==> src/rtl/clk_gen_pkg.sv <==
// -----------------------------------------------------------------------------
// clk_gen_pkg
// Shared definitions for the programmable clock-enable generator.
//   mode_t        2-bit channel mode encoding (HALT / RUN / STEP / reserved)
//   WR_SEL_*      meaning of the write-select bit on the config port
//   ch_width()    width of a channel index, never less than one bit
// -----------------------------------------------------------------------------
package clk_gen_pkg;

  typedef logic [1:0] mode_t;

  localparam mode_t MODE_HALT = 2'b00;
  localparam mode_t MODE_RUN  = 2'b01;
  localparam mode_t MODE_STEP = 2'b10;
  localparam mode_t MODE_RSVD = 2'b11;

  localparam logic WR_SEL_DIV  = 1'b0;
  localparam logic WR_SEL_MODE = 1'b1;

  // A single-channel build still needs a one-bit address port.
  function automatic int ch_width(input int n);
    return (n > 1) ? $clog2(n) : 1;
  endfunction

endpackage

==> src/rtl/clk_div_channel.sv <==
// -----------------------------------------------------------------------------
// clk_div_channel
// One channel of the clock-enable generator: divide counter, shadow divisor,
// mode register, step edge detector, and the registered tick/square outputs.
// Ports:
//   clk, rst_n   system clock, synchronous active-low reset
//   wr_en        config write addressed to this channel (one cycle)
//   wr_sel       0 = divisor write, 1 = mode write
//   wr_data      divisor value, or mode in [1:0]
//   step         step request (already synchronised)
//   tick         one-cycle enable strobe
//   square       toggles on every tick
//   running      high while the channel is in RUN
// -----------------------------------------------------------------------------
module clk_div_channel
  import clk_gen_pkg::*;
#(
  parameter int                   DIV_WIDTH   = 32,
  parameter logic [DIV_WIDTH-1:0] DEFAULT_DIV = DIV_WIDTH'(8_000_000),
  parameter mode_t                RESET_MODE  = MODE_RUN
) (
  input  logic                 clk,
  input  logic                 rst_n,
  input  logic                 wr_en,
  input  logic                 wr_sel,
  input  logic [DIV_WIDTH-1:0] wr_data,
  input  logic                 step,
  output logic                 tick,
  output logic                 square,
  output logic                 running
);

  logic [DIV_WIDTH-1:0] cnt, cnt_next;
  logic [DIV_WIDTH-1:0] div_active, div_active_next;
  logic [DIV_WIDTH-1:0] div_shadow, div_shadow_next;
  logic [DIV_WIDTH-1:0] last_count;
  mode_t                mode, mode_next, new_mode;
  logic                 step_q;
  logic                 tick_next;
  logic                 wrap, step_rise, div_wr, mode_change;

  // Next-state logic. The mode decides what the counter does this cycle; a
  // divisor write then overrides the divisor path, and a mode change is
  // applied last so it can clear the counter and, when entering a halted
  // mode, cancel a tick that would otherwise be emitted on this edge.
  // A divisor of 0 is treated as 1 by wrapping whenever the counter is 0.
  always_comb begin
    last_count      = (div_active == '0) ? '0 : div_active - DIV_WIDTH'(1);
    wrap            = (mode == MODE_RUN) && (cnt == last_count);
    step_rise       = step && !step_q;
    new_mode        = mode_t'(wr_data[1:0]);
    div_wr          = wr_en && (wr_sel == WR_SEL_DIV);
    mode_change     = wr_en && (wr_sel == WR_SEL_MODE) && (new_mode != mode);

    cnt_next        = cnt;
    div_active_next = div_active;
    div_shadow_next = div_shadow;
    mode_next       = mode;
    tick_next       = 1'b0;

    case (mode)
      MODE_RUN: begin
        if (wrap) begin
          cnt_next        = '0;
          tick_next       = 1'b1;
          div_active_next = div_wr ? wr_data : div_shadow;
        end else begin
          cnt_next = cnt + DIV_WIDTH'(1);
        end
      end
      MODE_STEP: begin
        cnt_next  = '0;
        tick_next = step_rise;
      end
      default: begin
        cnt_next = '0;
      end
    endcase

    // While running, a new divisor waits in the shadow until the next wrap so
    // the period in progress completes unchanged. Otherwise it applies at once.
    if (div_wr) begin
      div_shadow_next = wr_data;
      if (mode != MODE_RUN) begin
        div_active_next = wr_data;
        cnt_next        = '0;
      end
    end

    if (mode_change) begin
      mode_next = new_mode;
      cnt_next  = '0;
      if ((new_mode == MODE_HALT) || (new_mode == MODE_RSVD)) begin
        tick_next = 1'b0;
      end
    end
  end

  // State register. The step history keeps tracking the input in every mode
  // so entering STEP with the button already held does not fire a tick.
  always_ff @(posedge clk) begin
    if (!rst_n) begin
      cnt        <= '0;
      div_active <= DEFAULT_DIV;
      div_shadow <= DEFAULT_DIV;
      mode       <= RESET_MODE;
      step_q     <= 1'b0;
      tick       <= 1'b0;
      square     <= 1'b0;
    end else begin
      cnt        <= cnt_next;
      div_active <= div_active_next;
      div_shadow <= div_shadow_next;
      mode       <= mode_next;
      step_q     <= step;
      tick       <= tick_next;
      square     <= square ^ tick_next;
    end
  end

  assign running = (mode == MODE_RUN);

endmodule

==> src/rtl/clk_enable_gen.sv <==
// -----------------------------------------------------------------------------
// clk_enable_gen
// Multi-channel programmable clock-enable generator in the single i_clk domain.
// Ports:
//   i_clk, i_rst_n   system clock, synchronous active-low reset
//   i_wr_en          config write strobe (one cycle)
//   i_wr_ch          channel addressed by the write; out-of-range is ignored
//   i_wr_sel         0 = divisor write, 1 = mode write
//   i_wr_data        divisor value, or mode in [1:0]
//   i_step           per-channel step request (pre-synchronised)
//   o_tick           per-channel one-cycle enable strobe
//   o_square         per-channel 50% square wave, toggling on each tick
//   o_running        per-channel RUN indicator
// -----------------------------------------------------------------------------
module clk_enable_gen
  import clk_gen_pkg::*;
#(
  parameter int                   NUM_CH      = 2,
  parameter int                   DIV_WIDTH   = 32,
  parameter logic [DIV_WIDTH-1:0] DEFAULT_DIV = DIV_WIDTH'(8_000_000),
  parameter mode_t                RESET_MODE  = MODE_RUN
) (
  input  logic                          i_clk,
  input  logic                          i_rst_n,
  input  logic                          i_wr_en,
  input  logic [ch_width(NUM_CH)-1:0]   i_wr_ch,
  input  logic                          i_wr_sel,
  input  logic [DIV_WIDTH-1:0]          i_wr_data,
  input  logic [NUM_CH-1:0]             i_step,
  output logic [NUM_CH-1:0]             o_tick,
  output logic [NUM_CH-1:0]             o_square,
  output logic [NUM_CH-1:0]             o_running
);

  localparam int CH_W = ch_width(NUM_CH);

  logic [NUM_CH-1:0] ch_wr_en;

  // An address that matches no generated channel enables nothing, so writes
  // beyond NUM_CH fall away without touching any state.
  for (genvar g = 0; g < NUM_CH; g++) begin : g_ch
    assign ch_wr_en[g] = i_wr_en && (i_wr_ch == CH_W'(g));

    clk_div_channel #(
      .DIV_WIDTH   (DIV_WIDTH),
      .DEFAULT_DIV (DEFAULT_DIV),
      .RESET_MODE  (RESET_MODE)
    ) u_ch (
      .clk     (i_clk),
      .rst_n   (i_rst_n),
      .wr_en   (ch_wr_en[g]),
      .wr_sel  (i_wr_sel),
      .wr_data (i_wr_data),
      .step    (i_step[g]),
      .tick    (o_tick[g]),
      .square  (o_square[g]),
      .running (o_running[g])
    );
  end

endmodule

==> config.mk <==
export PLATFORM = ihp-sg13g2
export DESIGN_NAME = clk_enable_gen
export DESIGN_NICKNAME = d
export VERILOG_FILES = /design/src/rtl/clk_gen_pkg.sv /design/src/rtl/clk_div_channel.sv /design/src/rtl/clk_enable_gen.sv
export SDC_FILE = /design/constraint.sdc
export NUM_CORES = 1
export LEC_CHECK = 0
export ABC_CLOCK_PERIOD_IN_PS = 7500
export BUFFER_PORTS_ARGS = -buffer_cell sg13g2_buf_2
export CORE_ASPECT_RATIO = 2
export CORE_MARGIN = 20
export CORE_UTILIZATION = 63
export CTS_BUF_LIST = sg13g2_buf_8
export CTS_CLUSTER_DIAMETER = 200
export DETAILED_ROUTE_END_ITERATION = 8
export PLACE_DENSITY_LB_ADDON = 0.25
export SLEW_MARGIN = 25
export SYNTH_ARGS = -nofsm -noshare
export SYNTH_HDL_FRONTEND = slang
export SYNTH_SLANG_ARGS = --single-unit
==> constraint.sdc <==
create_clock -name i_clk -period 7.5 [get_ports i_clk]
set_input_delay 1.875 -clock i_clk [delete_from_list [all_inputs] [get_ports i_clk]]
set_output_delay 1.875 -clock i_clk [all_outputs]
set_load 0.01 [all_outputs]
Word-level counts from Yosys, hierarchy flattened
Cells that the tools add are included.

Bits in registers: 202. Bits in latches: 0. RAM bits: 0. Bits in read-only memories: 0. Bits of input ports: 39. Output and inout bits: 6. Word-level logic and storage cells: 82. Memories kept: 0.

Add/subtract/negate cells: 4. Multipliers: 0. Divide/modulo/power cells: 0. Magnitude comparators: 0. Equality and inequality tests: 11. Shift-type cells: 0. Muxes and demuxes: 28. Bitwise logic cells: 5. Reductions and logical operators: 20.

Operators with widths (number): 32-bit two-way mux (20); 32-bit by 1-bit adder with 32-bit output, second input constant (2); 32-bit equality test (2); 32-bit zero test (2); 32-bit by 1-bit subtractor with 32-bit output, second input constant (2); 1-bit logical AND (12); 2-bit equality test, second input constant (3); 1-bit two-way mux (6); 2-bit by 1-bit equality test with 1-bit output, second input constant (2); 2-bit by 1-bit != test with 1-bit output, second input constant (2); 2-bit != test (2); 1-bit case mux with 2 select lines (2); 2-bit OR reduction (2); 1-bit NOT (3); 1-bit zero test (2); 2-bit zero test (1); 1-bit XOR (2); 1-bit logical OR (1).

Logic depth before layout (Yosys ltp)
Gate-level depths: netlist of run 1.

Depth in word-level cells: 9. Depth in mapped cells: 17. Mapped depth without buffers: 10.

Cells and area by module
From an unflattened synthesis of run 1, not the netlist that was laid out.

Cell total of the unflattened synthesis: 1618. Area, all modules: 23579.6 um^2.

Modules (own cells, without submodules): clk_div_channel (instances 2, cells an instance 808, area each 11778.9 um^2, sequential area each 4947.9 um^2); clk_enable_gen (instances 1, cells an instance 2, area each 21.8 um^2, sequential area each 0.0 um^2).

Worst setup path before layout of run 1
Ideal clock, no wire load.

Path kind: input-to-reg. From: input port i_wr_en. To: register g_ch[0].u_ch.div_active[19]. Library setup time: 119 ps. Data arrival time: 2983 ps. Data required time: 7381 ps. Setup slack: 4398 ps. Stages: 10. Path buffers: 3. Cells stage by stage: nor2b_1 -> nor2b_1 -> buf_1 -> and4_1 -> and4_1 -> a21o_1 -> buf_2 -> buf_4 -> nand2b_1 -> a21o_1.

Cells in the longest elaborated chain, start to end: 7.

RTL lines: from (decl) (line clk_enable_gen.sv:25) `input logic i_wr_en,`; 1-bit logical AND * (line clk_enable_gen.sv:42) `assign ch_wr_en[g] = i_wr_en && (i_wr_ch == CH_W'(g));`; 1-bit logical AND * (line clk_div_channel.sv:52) `div_wr = wr_en && (wr_sel == WR_SEL_DIV);`; 32-bit two-way mux (line clk_div_channel.sv:66) `div_active_next = div_wr ? wr_data : div_shadow;`; 32-bit two-way mux (line clk_div_channel.sv:63) `if (wrap) begin`; 32-bit two-way mux (line clk_div_channel.sv:61) `case (mode)`; 32-bit two-way mux (line clk_div_channel.sv:84) `if (mode != MODE_RUN) begin`; 32-bit two-way mux * (line clk_div_channel.sv:82) `if (div_wr) begin`; to (signal assigned) (line clk_div_channel.sv:112) `div_active <= div_active_next;`; to (decl) (line clk_div_channel.sv:34) `logic [DIV_WIDTH-1:0] div_active, div_active_next;`.

Mark *: on every way between the ends. The rest lies on a longest branch, timed or not. A chain may end at the register's enable or synchronous reset.

Final worst setup path of run 1
From: register g_ch[0].u_ch.div_active[12]. To: register g_ch[0].u_ch.div_active[16].

Cells in the longest elaborated chain, start to end: 8. Elaborated cells between the ends (all ways): 9. Classes of those cells: add/sub (1); eq/ne (1); mux (5); reduce/logical (2).

RTL lines: 32-bit by 1-bit subtractor with 32-bit output or 32-bit zero test (tied branches) (line clk_div_channel.sv:48) `last_count = (div_active == '0) ? '0 : div_active - DIV_WIDTH'(1);`; 32-bit two-way mux * (line clk_div_channel.sv:48); 32-bit equality test * (line clk_div_channel.sv:49) `wrap = (mode == MODE_RUN) && (cnt == last_count);`; 1-bit logical AND * (line clk_div_channel.sv:49); 32-bit two-way mux * (line clk_div_channel.sv:63); 32-bit two-way mux * (line clk_div_channel.sv:61); 32-bit two-way mux (line clk_div_channel.sv:84); 32-bit two-way mux * (line clk_div_channel.sv:82).

Marked as above.

==> flow_summary_export.csv, run 1 <==
group,metric,value,unit
route,viasPerCell,6.735,
place,placement.cell_area,25360,sq um
power_and_ir_drop,p_seq_share,67.3,%
cells_and_area,diodes,0,
logic_synthesis,yosysTopAreaCellShare,40.51,%
run_status,status,"finished clean",
power_and_ir_drop,p_leak,827.3,nW
setup_path,worstSetupPathType,"flip-flop to flip-flop",
clock_tree,clk_path_buf_depth,3,
logic_synthesis,synth_area_leader_cell,"dfrbpq_1",
sta,slew_headroom,79.07,%
logic_synthesis,ys_seq_area_share,40.51,%
logic_synthesis,synthMuxAreaShare,3.342,%
logic_synthesis,netlist_instances,1666,
sta,min_period,3.672,ns
clock_tree,cts_tree,"built",
route,dr_total_vias,12510,
place,port_buffers,44,
power_and_ir_drop,combPwrFrac,5.4,%
setup_path,critPathCaptureType,"flip-flop",
route,route.detailed.drc,0,
logic_synthesis,yosys-top-cells-area,"dfrbpq_1 41%, nand2_1 5.2%, o21ai_1 4.1%",
logic_synthesis,synth_common_cells,"202 x dfrbpq_1, 174 x nand2_1, 133 x nor2_1, 117 x buf_1, 111 x o21ai_1",
cells_and_area,design_area,26150,sq um
place,routabilityCongestion,0.5819,
sta,min_period_over_period,48.96,%
route,drt-total-wl,52760,um
die,coreArea,37750,sq um
sta,max_freq,272.3,MHz
sta,worstMarginPinSlew,0.5247,ns
place,dpl.hpwl,43890,um
power_and_ir_drop,p_per_area,83.67,nW/um^2
die,tap_cells,0,
setup_path,crit_path_top_delay_cell,"nor4_1",
clock_tree,cts_root_buf,"buf_8",
cells_and_area,area_delta_synth_final,7.055,%
clock_tree,cts_inserted_buffers,31,
sta,fin_ws,3.828,ns
place,dp_slack,3.789,ns
setup_path,start_kind,"flip-flop",
route,drt-metal2-wl,27800,um
route,routed-wl-metal4,9232,um
setup_path,path_max_fanout,8,
sta,rsz0062_at_grt,"no",
logic_synthesis,yosys.cell_types.count,35,
sta,finalSetupViolCount,0,
die,num_rows,72,
power_and_ir_drop,vdd_drop_max,1.283,mV
logic_synthesis,mappedNetlistArea,24430,sq um
logic_synthesis,yosysWarnings,1,
power_and_ir_drop,intPower,1.826,mW
sta,setup_tns,0,ns
logic_synthesis,synth-xor-area-share,6.417,%
grt,antenna_found_initial,0,
die,die_x,179.2,um
grt,grt_pass1_vias,11400,
power_and_ir_drop,clkPwrFrac,27.4,%
route,route.metal3.wl,15640,um
power_and_ir_drop,p_sw,0.3619,mW
sta,timing.hold.ws,0.2996,ns
grt,grt_pass1_wl,79890,um
route,postRouteAntennaNets,0,
place,dp.cells,1823,
logic_synthesis,synth.most_common_cell,"dfrbpq_1",
route,first_pass_iters,5,
grt,grt_max_degree,9,
sta,drv_slew,0,
power_and_ir_drop,finalPower,2.188,mW
setup_path,worstPathArrival,3.81,ns
sta,fin_skew,0.01000,ns
run,cap_violations,0,
cells_and_area,drive_gt1_share,5.493,%
sta,final_hold_viol_count,0,
setup_path,required,7.63,ns
clock_tree,cts.sinks,202,
cells_and_area,utilization,69.28,%
logic_synthesis,syn_avg_cell_area,14.66,sq um
cells_and_area,nNetsFinal,1895,
logic_synthesis,synthSimpleGateAreaFrac,27.64,%
clock_tree,htree_num_levels,2,
logic_synthesis,ys_ff_latch,202,
setup_path,critPathMaxStageDelay,0.46,ns
cells_and_area,layout.cells.non_filler,1857,
logic_synthesis,synth_compound_area_share,13.02,%
clock_tree,cts_hold_buf,0,
logic_synthesis,synth_flop_cell,"dfrbpq_1",
min_path,min_path_type,"flip-flop to flip-flop",
clock_tree,clk_latency,0.27,ns
cells_and_area,fillers,1919,
clock_tree,postCtsSetupBuffers,0,
die,start_util,64.71,%
route,highest_layer,"Metal5",
sta,drv_fanout,0,
power_and_ir_drop,p_sw_share,16.54,%
setup_path,crit_chain,"nor4_1 > nand4_1 > nor4_1 > mux2_1 > mux2_1 > nor4_1 > and4_1 > nand4_1 > buf_1 > buf_1 > buf_1 > o21ai_1 > a221oi_1",
die,die_h,318.5,um
die,dieArea,57090,sq um
route,drtIter0Drc,1250,
route,post_drt_wl_per_cell,28.41,um
logic_synthesis,synth_comb_area_leader,"simple AND/OR/NAND/NOR gates",
grt,grtUsageTotal,12.27,%
clock_tree,post_cts_resize_count,0,
clock_tree,clkSlewWorstSetupHoldPaths,0.04,ns
grt,grt_overflow,0,
die,boundaryPins,45,
## worst paths after layout
kind	slack [ns]	startpoint	endpoint	depth (start not counted)
max	3.83	g_ch[0].u_ch.div_active[12]	g_ch[0].u_ch.div_active[16]	13
min	0.30	g_ch[0].u_ch.div_shadow[8]	g_ch[0].u_ch.div_shadow[8]	2
max reg2reg	3.83	g_ch[0].u_ch.div_active[12]	g_ch[0].u_ch.div_active[16]	13
min reg2reg	0.30	g_ch[0].u_ch.div_shadow[8]	g_ch[0].u_ch.div_shadow[8]	2
## area by class of cell
class	instances	area (sq um)	area share [%]
Multi-Input combinational cell	1173	12320	47.10
Sequential cell	202	9896	37.84
Tie cell	202	1466	5.605
Timing Repair Buffer	143	1118	4.273
Clock buffer	33	778.4	2.976
Inverter	103	560.7	2.144
Clock inverter	1	18.14	0.06937
## critical path: cells and delay by family, from the launching register on
kind                   cells  cell delay [ns]
buffers and inverters      3             0.55
AND/OR/NAND/NOR            6             2.19
flip-flops                 1             0.26
AO/OA/AOI/OAI              2             0.18
multiplexers               2             0.35
## state kept, by name, summed over array words and instances (netlist names)
name                  flops
g_ch.u_ch.mode            4
g_ch.u_ch.div_active     64
g_ch.u_ch.cnt            64
g_ch.u_ch.tick            2
g_ch.u_ch.step_q          2
g_ch.u_ch.div_shadow     64
g_ch.u_ch.square          2
## routing by layer
layer   vias up  track usage [%]
Metal5        -                0
Metal4       16            3.992
Metal3      868            12.69
Metal2     5570            34.99
Metal1     6052                -
## power groups by stage
stage / Clock [mW] / Combinational, mW / Sequential [mW]
after floorplan: 0 / 0.0864 / 1.48
after global placement: 0 / 0.112 / 1.49
after detailed placement: 0 / 0.114 / 1.49
after CTS: 0.602 / 0.115 / 1.47
after global routing: 0.640 / 0.131 / 1.47
final: 0.599 / 0.118 / 1.47
## cell usage in the layout (no fill, tap or decap), drive strengths merged
master  count
nand4      43
nor4       46
nand3b     12
o21ai     111
nand2     176
and2       71
nand3      56
or2        14
a22oi      26
nor3       69
a221oi     53
nor2b      10
tiehi     202
a21oi      67
or4        18
xor2       39
and4       34
or3        10
nor2      134
inv       104
nand2b     21
dfrbpq    202
buf       176
xnor2      69
and3        9
a21o       40
mux2       45
## logic make-up (layout without fill, tap and decap cells)
kind of cell | Yosys count | count (layout)
flops | 202 | 202
mux | 45 | 45
simple gates | 723 | 723
other cells | 1 | 202
buf+inv | 290 | 280
compound gates | 297 | 297
xor+xnor | 108 | 108
(Power assumes the default switching activity.)
==> run 2: changes to the inputs <==
--- a/config.mk
+++ b/config.mk
@@ -5,7 +5,7 @@
 export SDC_FILE = /design/constraint.sdc
 export NUM_CORES = 1
 export LEC_CHECK = 0
-export ABC_CLOCK_PERIOD_IN_PS = 7500
+export ABC_CLOCK_PERIOD_IN_PS = 3500
 export BUFFER_PORTS_ARGS = -buffer_cell sg13g2_buf_2
 export CORE_ASPECT_RATIO = 2
 export CORE_MARGIN = 20
==> constraint.sdc (replaced) <==
create_clock -name i_clk -period 3.5 [get_ports i_clk]
set_input_delay 0.875 -clock i_clk [delete_from_list [all_inputs] [get_ports i_clk]]
set_output_delay 0.875 -clock i_clk [all_outputs]
set_load 0.01 [all_outputs]
==> flow_summary_export.csv, run 2 (synthesis results as in run 1) <==
group,metric,value,unit
grt,grt_use_metal2,35.39,%
sta,drv_slew,0,
route,viasPerCell,6.752,
grt,grt_overflow,0,
cells_and_area,final_cell_mix,"202 x dfrbpq_1, 202 x tiehi, 174 x nand2_1",
min_path,whs_path_depth,2,
sta,worstMarginPinSlew,0.4305,ns
setup_path,start_kind,"flip-flop",
clock_tree,clk_path_buf_depth,3,
setup_path,rr_endpoint,"g_ch[1].u_ch.div_active[21]",
cells_and_area,drive_gt1_share,5.579,%
route,postRouteAntennaNets,0,
setup_path,path_max_fanout,8,
route,route.detailed.drc,0,
die,die_x,179.2,um
route,drt-total-wl,54450,um
clock_tree,cts_root_buf,"buf_8",
sta,finalSetupViolCount,0,
die,boundaryPins,45,
clock_tree,cts_tree,"built",
route,post_drt_wl_per_cell,28.93,um
grt,grt_pass1_vias,11510,
grt,antenna_found_initial,0,
power_and_ir_drop,vdd_drop_max,2.262,mV
setup_path,worstSetupPathType,"flip-flop to flip-flop",
cells_and_area,diodes,0,
cells_and_area,nNetsFinal,1920,
sta,rsz0062_at_grt,"no",
place,port_buffers,44,
cells_and_area,fillers,1863,
min_path,hold_end,"g_ch[0].u_ch.div_shadow[7]",
cells_and_area,top_regs,"g_ch.u_ch.cnt: 64 flops, g_ch.u_ch.div_active: 64 flops, g_ch.u_ch.div_shadow: 64 flops",
setup_path,worstPathArrival,3.43,ns
setup_path,r2r_cells,13,
grt,busiest_layer,"Metal2",
grt,grtUsageTotal,12.64,%
route,dr_total_vias,12710,
sta,fin_skew,0.01917,ns
sta,min_period_over_period,93.81,%
sta,final_hold_viol_count,0,
die,tap_cells,0,
clock_tree,htree_num_levels,2,
die,dieArea,57090,sq um
die,die_h,318.5,um
sta,slew_headroom,82.83,%
power_and_ir_drop,p_per_area,178.6,nW/um^2
power_and_ir_drop,p_leak,823.8,nW
route,drtIter0Drc,1189,
sta,setup_tns,0,ns
die,num_rows,72,
setup_path,r2r_slack,0.22,ns
run,cap_violations,0,
clock_tree,cts.sinks,202,
grt,use_metal4,5.328,%
sta,drv_fanout,0,
sta,max_freq,304.6,MHz
clock_tree,clkSlewWorstSetupHoldPaths,0.04,ns
place,dpl.hpwl,45140,um
setup_path,cp-startpoint,"g_ch[1].u_ch.div_active[0]",
sta,min_period,3.283,ns
die,coreArea,37750,sq um
die,start_util,64.71,%
power_and_ir_drop,finalPower,4.705,mW
grt,grt_use_metal3,12.62,%
grt,grt_pass1_wl,81600,um
min_path,min_from,"g_ch[0].u_ch.div_shadow[7]",
clock_tree,cts_inserted_buffers,31,
route,first_pass_iters,7,
cells_and_area,area_delta_synth_final,7.828,%
setup_path,critPathCaptureType,"flip-flop",
clock_tree,cts_hold_buf,0,
setup_path,required,3.65,ns
min_path,min_path_type,"flip-flop to flip-flop",
run_status,status,"finished clean",
grt,grt_max_degree,9,
clock_tree,clk_latency,0.28,ns
place,routabilityCongestion,0.6295,
setup_path,timing.rr.start,"g_ch[1].u_ch.div_active[0]",
==> run 2: layout make-up <==
class	count	area [sq um]	area share, %
multi-input combinational	1173	12320	46.77
sequential	202	9896	37.56
tie	202	1466	5.565
timing repair buffer	168	1303	4.945
clock buffer	33	778.4	2.955
inverter	103	560.7	2.128
clock inverter	1	18.14	0.06888
==> run 2: repair_timing <==
item	4_1_cts	5_1_grt
setup endpoints to repair	0	7
resized for setup	0	1
setup buffers	0	0
==> run 2: worst max-delay path, cell delays in order (launching register included) <==
cell and delay, ns:
dfrbpq_1 0.25, nor4_2 0.28, nand4_1 0.33, nor4_1 0.34, mux2_1 0.24, mux2_1 0.17, a221oi_1 0.14, nand4_1 0.19
nor4_2 0.21, buf_1 0.22, buf_1 0.24, buf_1 0.22, nor2_1 0.17, o21ai_1 0.14
==> run 2: per-stage QoR <==
stage	worst slack (ns)	std cells	util (%)	hold WS (ns)	instance area, sq um
floorplan	1.151	1867	-	0.2792	25890
global placement	0.4225	1848	67.66	0.2862	25540
detailed placement	0.2732	1848	67.66	0.2906	25540
CTS	0.2582	1882	69.77	0.2992	26340
global route	0.01636	1882	69.78	0.3121	26340
finish	0.2167	1882	69.78	0.3013	26340
==> run 2: metal layers <==
metal / vias up / wire length, um
Metal1: 6118 / -
Metal5: - / 71
Metal4: 32 / 9840
Metal3: 892 / 15760
Metal2: 5665 / 28790
==> run 2: worst max path at each step <==
stage / cells past startpoint / endpoint
after floorplan: 15 / g_ch[1].u_ch.div_active[31]
final: 13 / g_ch[1].u_ch.div_active[21]
after detailed placement: 14 / g_ch[1].u_ch.div_active[21]
after global routing: 15 / g_ch[1].u_ch.div_active[21]
after CTS: 14 / g_ch[1].u_ch.div_active[21]
after global placement: 14 / g_ch[1].u_ch.div_active[9]
==> run 2: report_power, final <==
part	internal, mW	switching (mW)
clock network	0.700	0.595
registers	3.13	0.0236
logic	0.0835	0.173
total	3.91	0.791
==> run 3: changes to the inputs <==
--- a/config.mk
+++ b/config.mk
@@ -10,7 +10,7 @@
 export CORE_ASPECT_RATIO = 2
 export CORE_MARGIN = 20
 export CORE_UTILIZATION = 63
-export CTS_BUF_LIST = sg13g2_buf_8
+export CTS_BUF_LIST = sg13g2_buf_16
 export CTS_CLUSTER_DIAMETER = 200
 export DETAILED_ROUTE_END_ITERATION = 8
 export PLACE_DENSITY_LB_ADDON = 0.25
==> flow_summary_export.csv, run 3 (synthesis results as in run 1) <==
group,metric,value,unit
sta,finalSetupViolCount,0,
clock_tree,cts_tree,"built",
sta,slew_headroom,82.08,%
route,post_drt_wl_per_cell,29.47,um
sta,fin_ws,0.2280,ns
sta,max_freq,305.6,MHz
clock_tree,clk_latency,0.25,ns
die,tap_cells,0,
power_and_ir_drop,p_seq_share,57.0,%
cells_and_area,diodes,0,
route,route.detailed.drc,0,
cells_and_area,drive_gt1_share,5.579,%
cells_and_area,final_cell_mix,"202 x dfrbpq_1, 202 x tiehi, 174 x nand2_1",
setup_path,required,3.62,ns
sta,rsz0062_at_grt,"no",
place,dp.cells,1848,
setup_path,path_max_fanout,8,
setup_path,critPathBufInv,5,
die,die_h,318.5,um
sta,final_hold_viol_count,0,
run_status,status,"finished clean",
route,drt-total-wl,55460,um
cells_and_area,nNetsFinal,1920,
clock_tree,htree_num_levels,2,
cells_and_area,top_regs,"g_ch.u_ch.cnt: 64 flops, g_ch.u_ch.div_active: 64 flops, g_ch.u_ch.div_shadow: 64 flops",
sta,fin_skew,0.009268,ns
place,placement.cell_area,25540,sq um
setup_path,start_kind,"flip-flop",
grt,grt_max_degree,9,
die,start_util,64.71,%
route,first_pass_iters,5,
power_and_ir_drop,finalPower,5.541,mW
power_and_ir_drop,intPower,4.632,mW
cells_and_area,area_delta_synth_final,10.88,%
sta,drv_slew,0,
grt,antenna_found_initial,0,
route,viasPerCell,6.819,
setup_path,crit_path_top_delay_cell,"nand3_1",
clock_tree,cts.sinks,202,
die,coreArea,37750,sq um
grt,grt_overflow,0,
place,port_buffers,44,
sta,min_period,3.272,ns
power_and_ir_drop,p_leak,804.8,nW
place,routabilityCongestion,0.6295,
power_and_ir_drop,clkPwrFrac,38.3,%
power_and_ir_drop,combPwrFrac,4.7,%
route,dr_total_vias,12830,
sta,setup_tns,0,ns
power_and_ir_drop,p_sw,0.9083,mW
grt,grtUsageTotal,12.86,%
sta,worstMarginPinSlew,0.4494,ns
setup_path,r2r_slack,0.23,ns
clock_tree,postCtsSetupBuffers,0,
place,dpl.hpwl,45140,um
min_path,min_path_type,"flip-flop to flip-flop",
run,cap_violations,0,
clock_tree,clkSlewWorstSetupHoldPaths,0.03,ns
die,boundaryPins,45,
route,drtIter0Drc,1240,
cells_and_area,design_area,27090,sq um
die,dieArea,57090,sq um
setup_path,cp_top_family,"simple AND/OR/NAND/NOR gates",
clock_tree,cts_inserted_buffers,31,
setup_path,worstSetupPathType,"flip-flop to flip-flop",
cells_and_area,utilization,71.75,%
power_and_ir_drop,p_sw_share,16.39,%
sta,timing.hold.ws,0.2993,ns
cells_and_area,layout.cells.non_filler,1882,
clock_tree,cts_root_buf,"buf_16",
sta,drv_fanout,0,
die,die_x,179.2,um
setup_path,crit_chain,"nor2_1 > nand3_1 > buf_1 > buf_1 > nor3_1 > xor2_1 > a22oi_1 > a21o_1 > nand4_1 > nor4_2 > buf_1 > buf_1 > buf_1 > nor2_1 > o21ai_1",
grt,grt_pass1_wl,83080,um
setup_path,critPathMaxStageDelay,0.33,ns
clock_tree,clk_path_buf_depth,3,
power_and_ir_drop,vdd_drop_max,11.31,mV
setup_path,critPathCaptureType,"flip-flop",
grt,grt_pass1_vias,11670,
setup_path,worstPathArrival,3.39,ns
setup_path,crit_top_cell,"buf_1",
power_and_ir_drop,p_per_area,204.6,nW/um^2
clock_tree,cts_hold_buf,0,
die,num_rows,72,
route,postRouteAntennaNets,0,
sta,min_period_over_period,93.48,%
place,dp_slack,0.2732,ns
run 3: cell types whose count changed in the layout (fill, tap and decap cells not counted):
| cell | previous run | this run |
|---|---|---|
| inv_8 | 1 | 0 |
| buf_8 | 33 | 0 |
| buf_16 | 0 | 34 |
run 3: worst reg2reg max path: cells and delay by family (launching register included):
kind	cells	stage delay (ns)
compound gates	3	0.39
xor+xnor	1	0.12
flops	1	0.23
simple gates	6	1.39
buf+inv	5	1.00
run 3: metal layers:
layer	up-vias	track usage [%]	wire length [um]
Metal1	6111	-	-
Metal2	5793	36.27	29480
Metal3	913	12.88	16080
Metal4	16	5.098	9862
Metal5	-	0	34
run 3: area by class of cell:
class | instances | area, sq um
timing repair buffer | 168 | 1303
inverter | 103 | 560.7
fill | 1781 | 10670
tie | 202 | 1466
multi-input combinational | 1173 | 12320
sequential | 202 | 9896
clock buffer | 34 | 1542
run 3: path summary, 6_finish.rpt:
path | from | end | depth (start not counted)
min reg2reg | g_ch[0].u_ch.div_shadow[7] | g_ch[0].u_ch.div_shadow[7] | 2
max reg2reg | g_ch[1].u_ch.div_active[8] | g_ch[1].u_ch.div_active[21] | 15
min | g_ch[0].u_ch.div_shadow[7] | g_ch[0].u_ch.div_shadow[7] | 2
max | g_ch[1].u_ch.div_active[8] | g_ch[1].u_ch.div_active[21] | 15
run 3: power by group through the flow:
| stage | clock (mW) | combinational (mW) | sequential, mW |
|---|---|---|---|
| finish | 2.12 | 0.258 | 3.16 |
| floorplan | 0 | 0.185 | 3.17 |
| global route | 2.20 | 0.286 | 3.16 |
| detailed placement | 0 | 0.248 | 3.18 |
| CTS | 2.12 | 0.251 | 3.16 |
| global placement | 0 | 0.243 | 3.18 |
run 3: what timing repair did:
item | 4_1_cts | 5_1_grt
resized for setup | 0 | 1
hold endpoints to repair | 0 | 0
setup endpoints to repair | 0 | 5
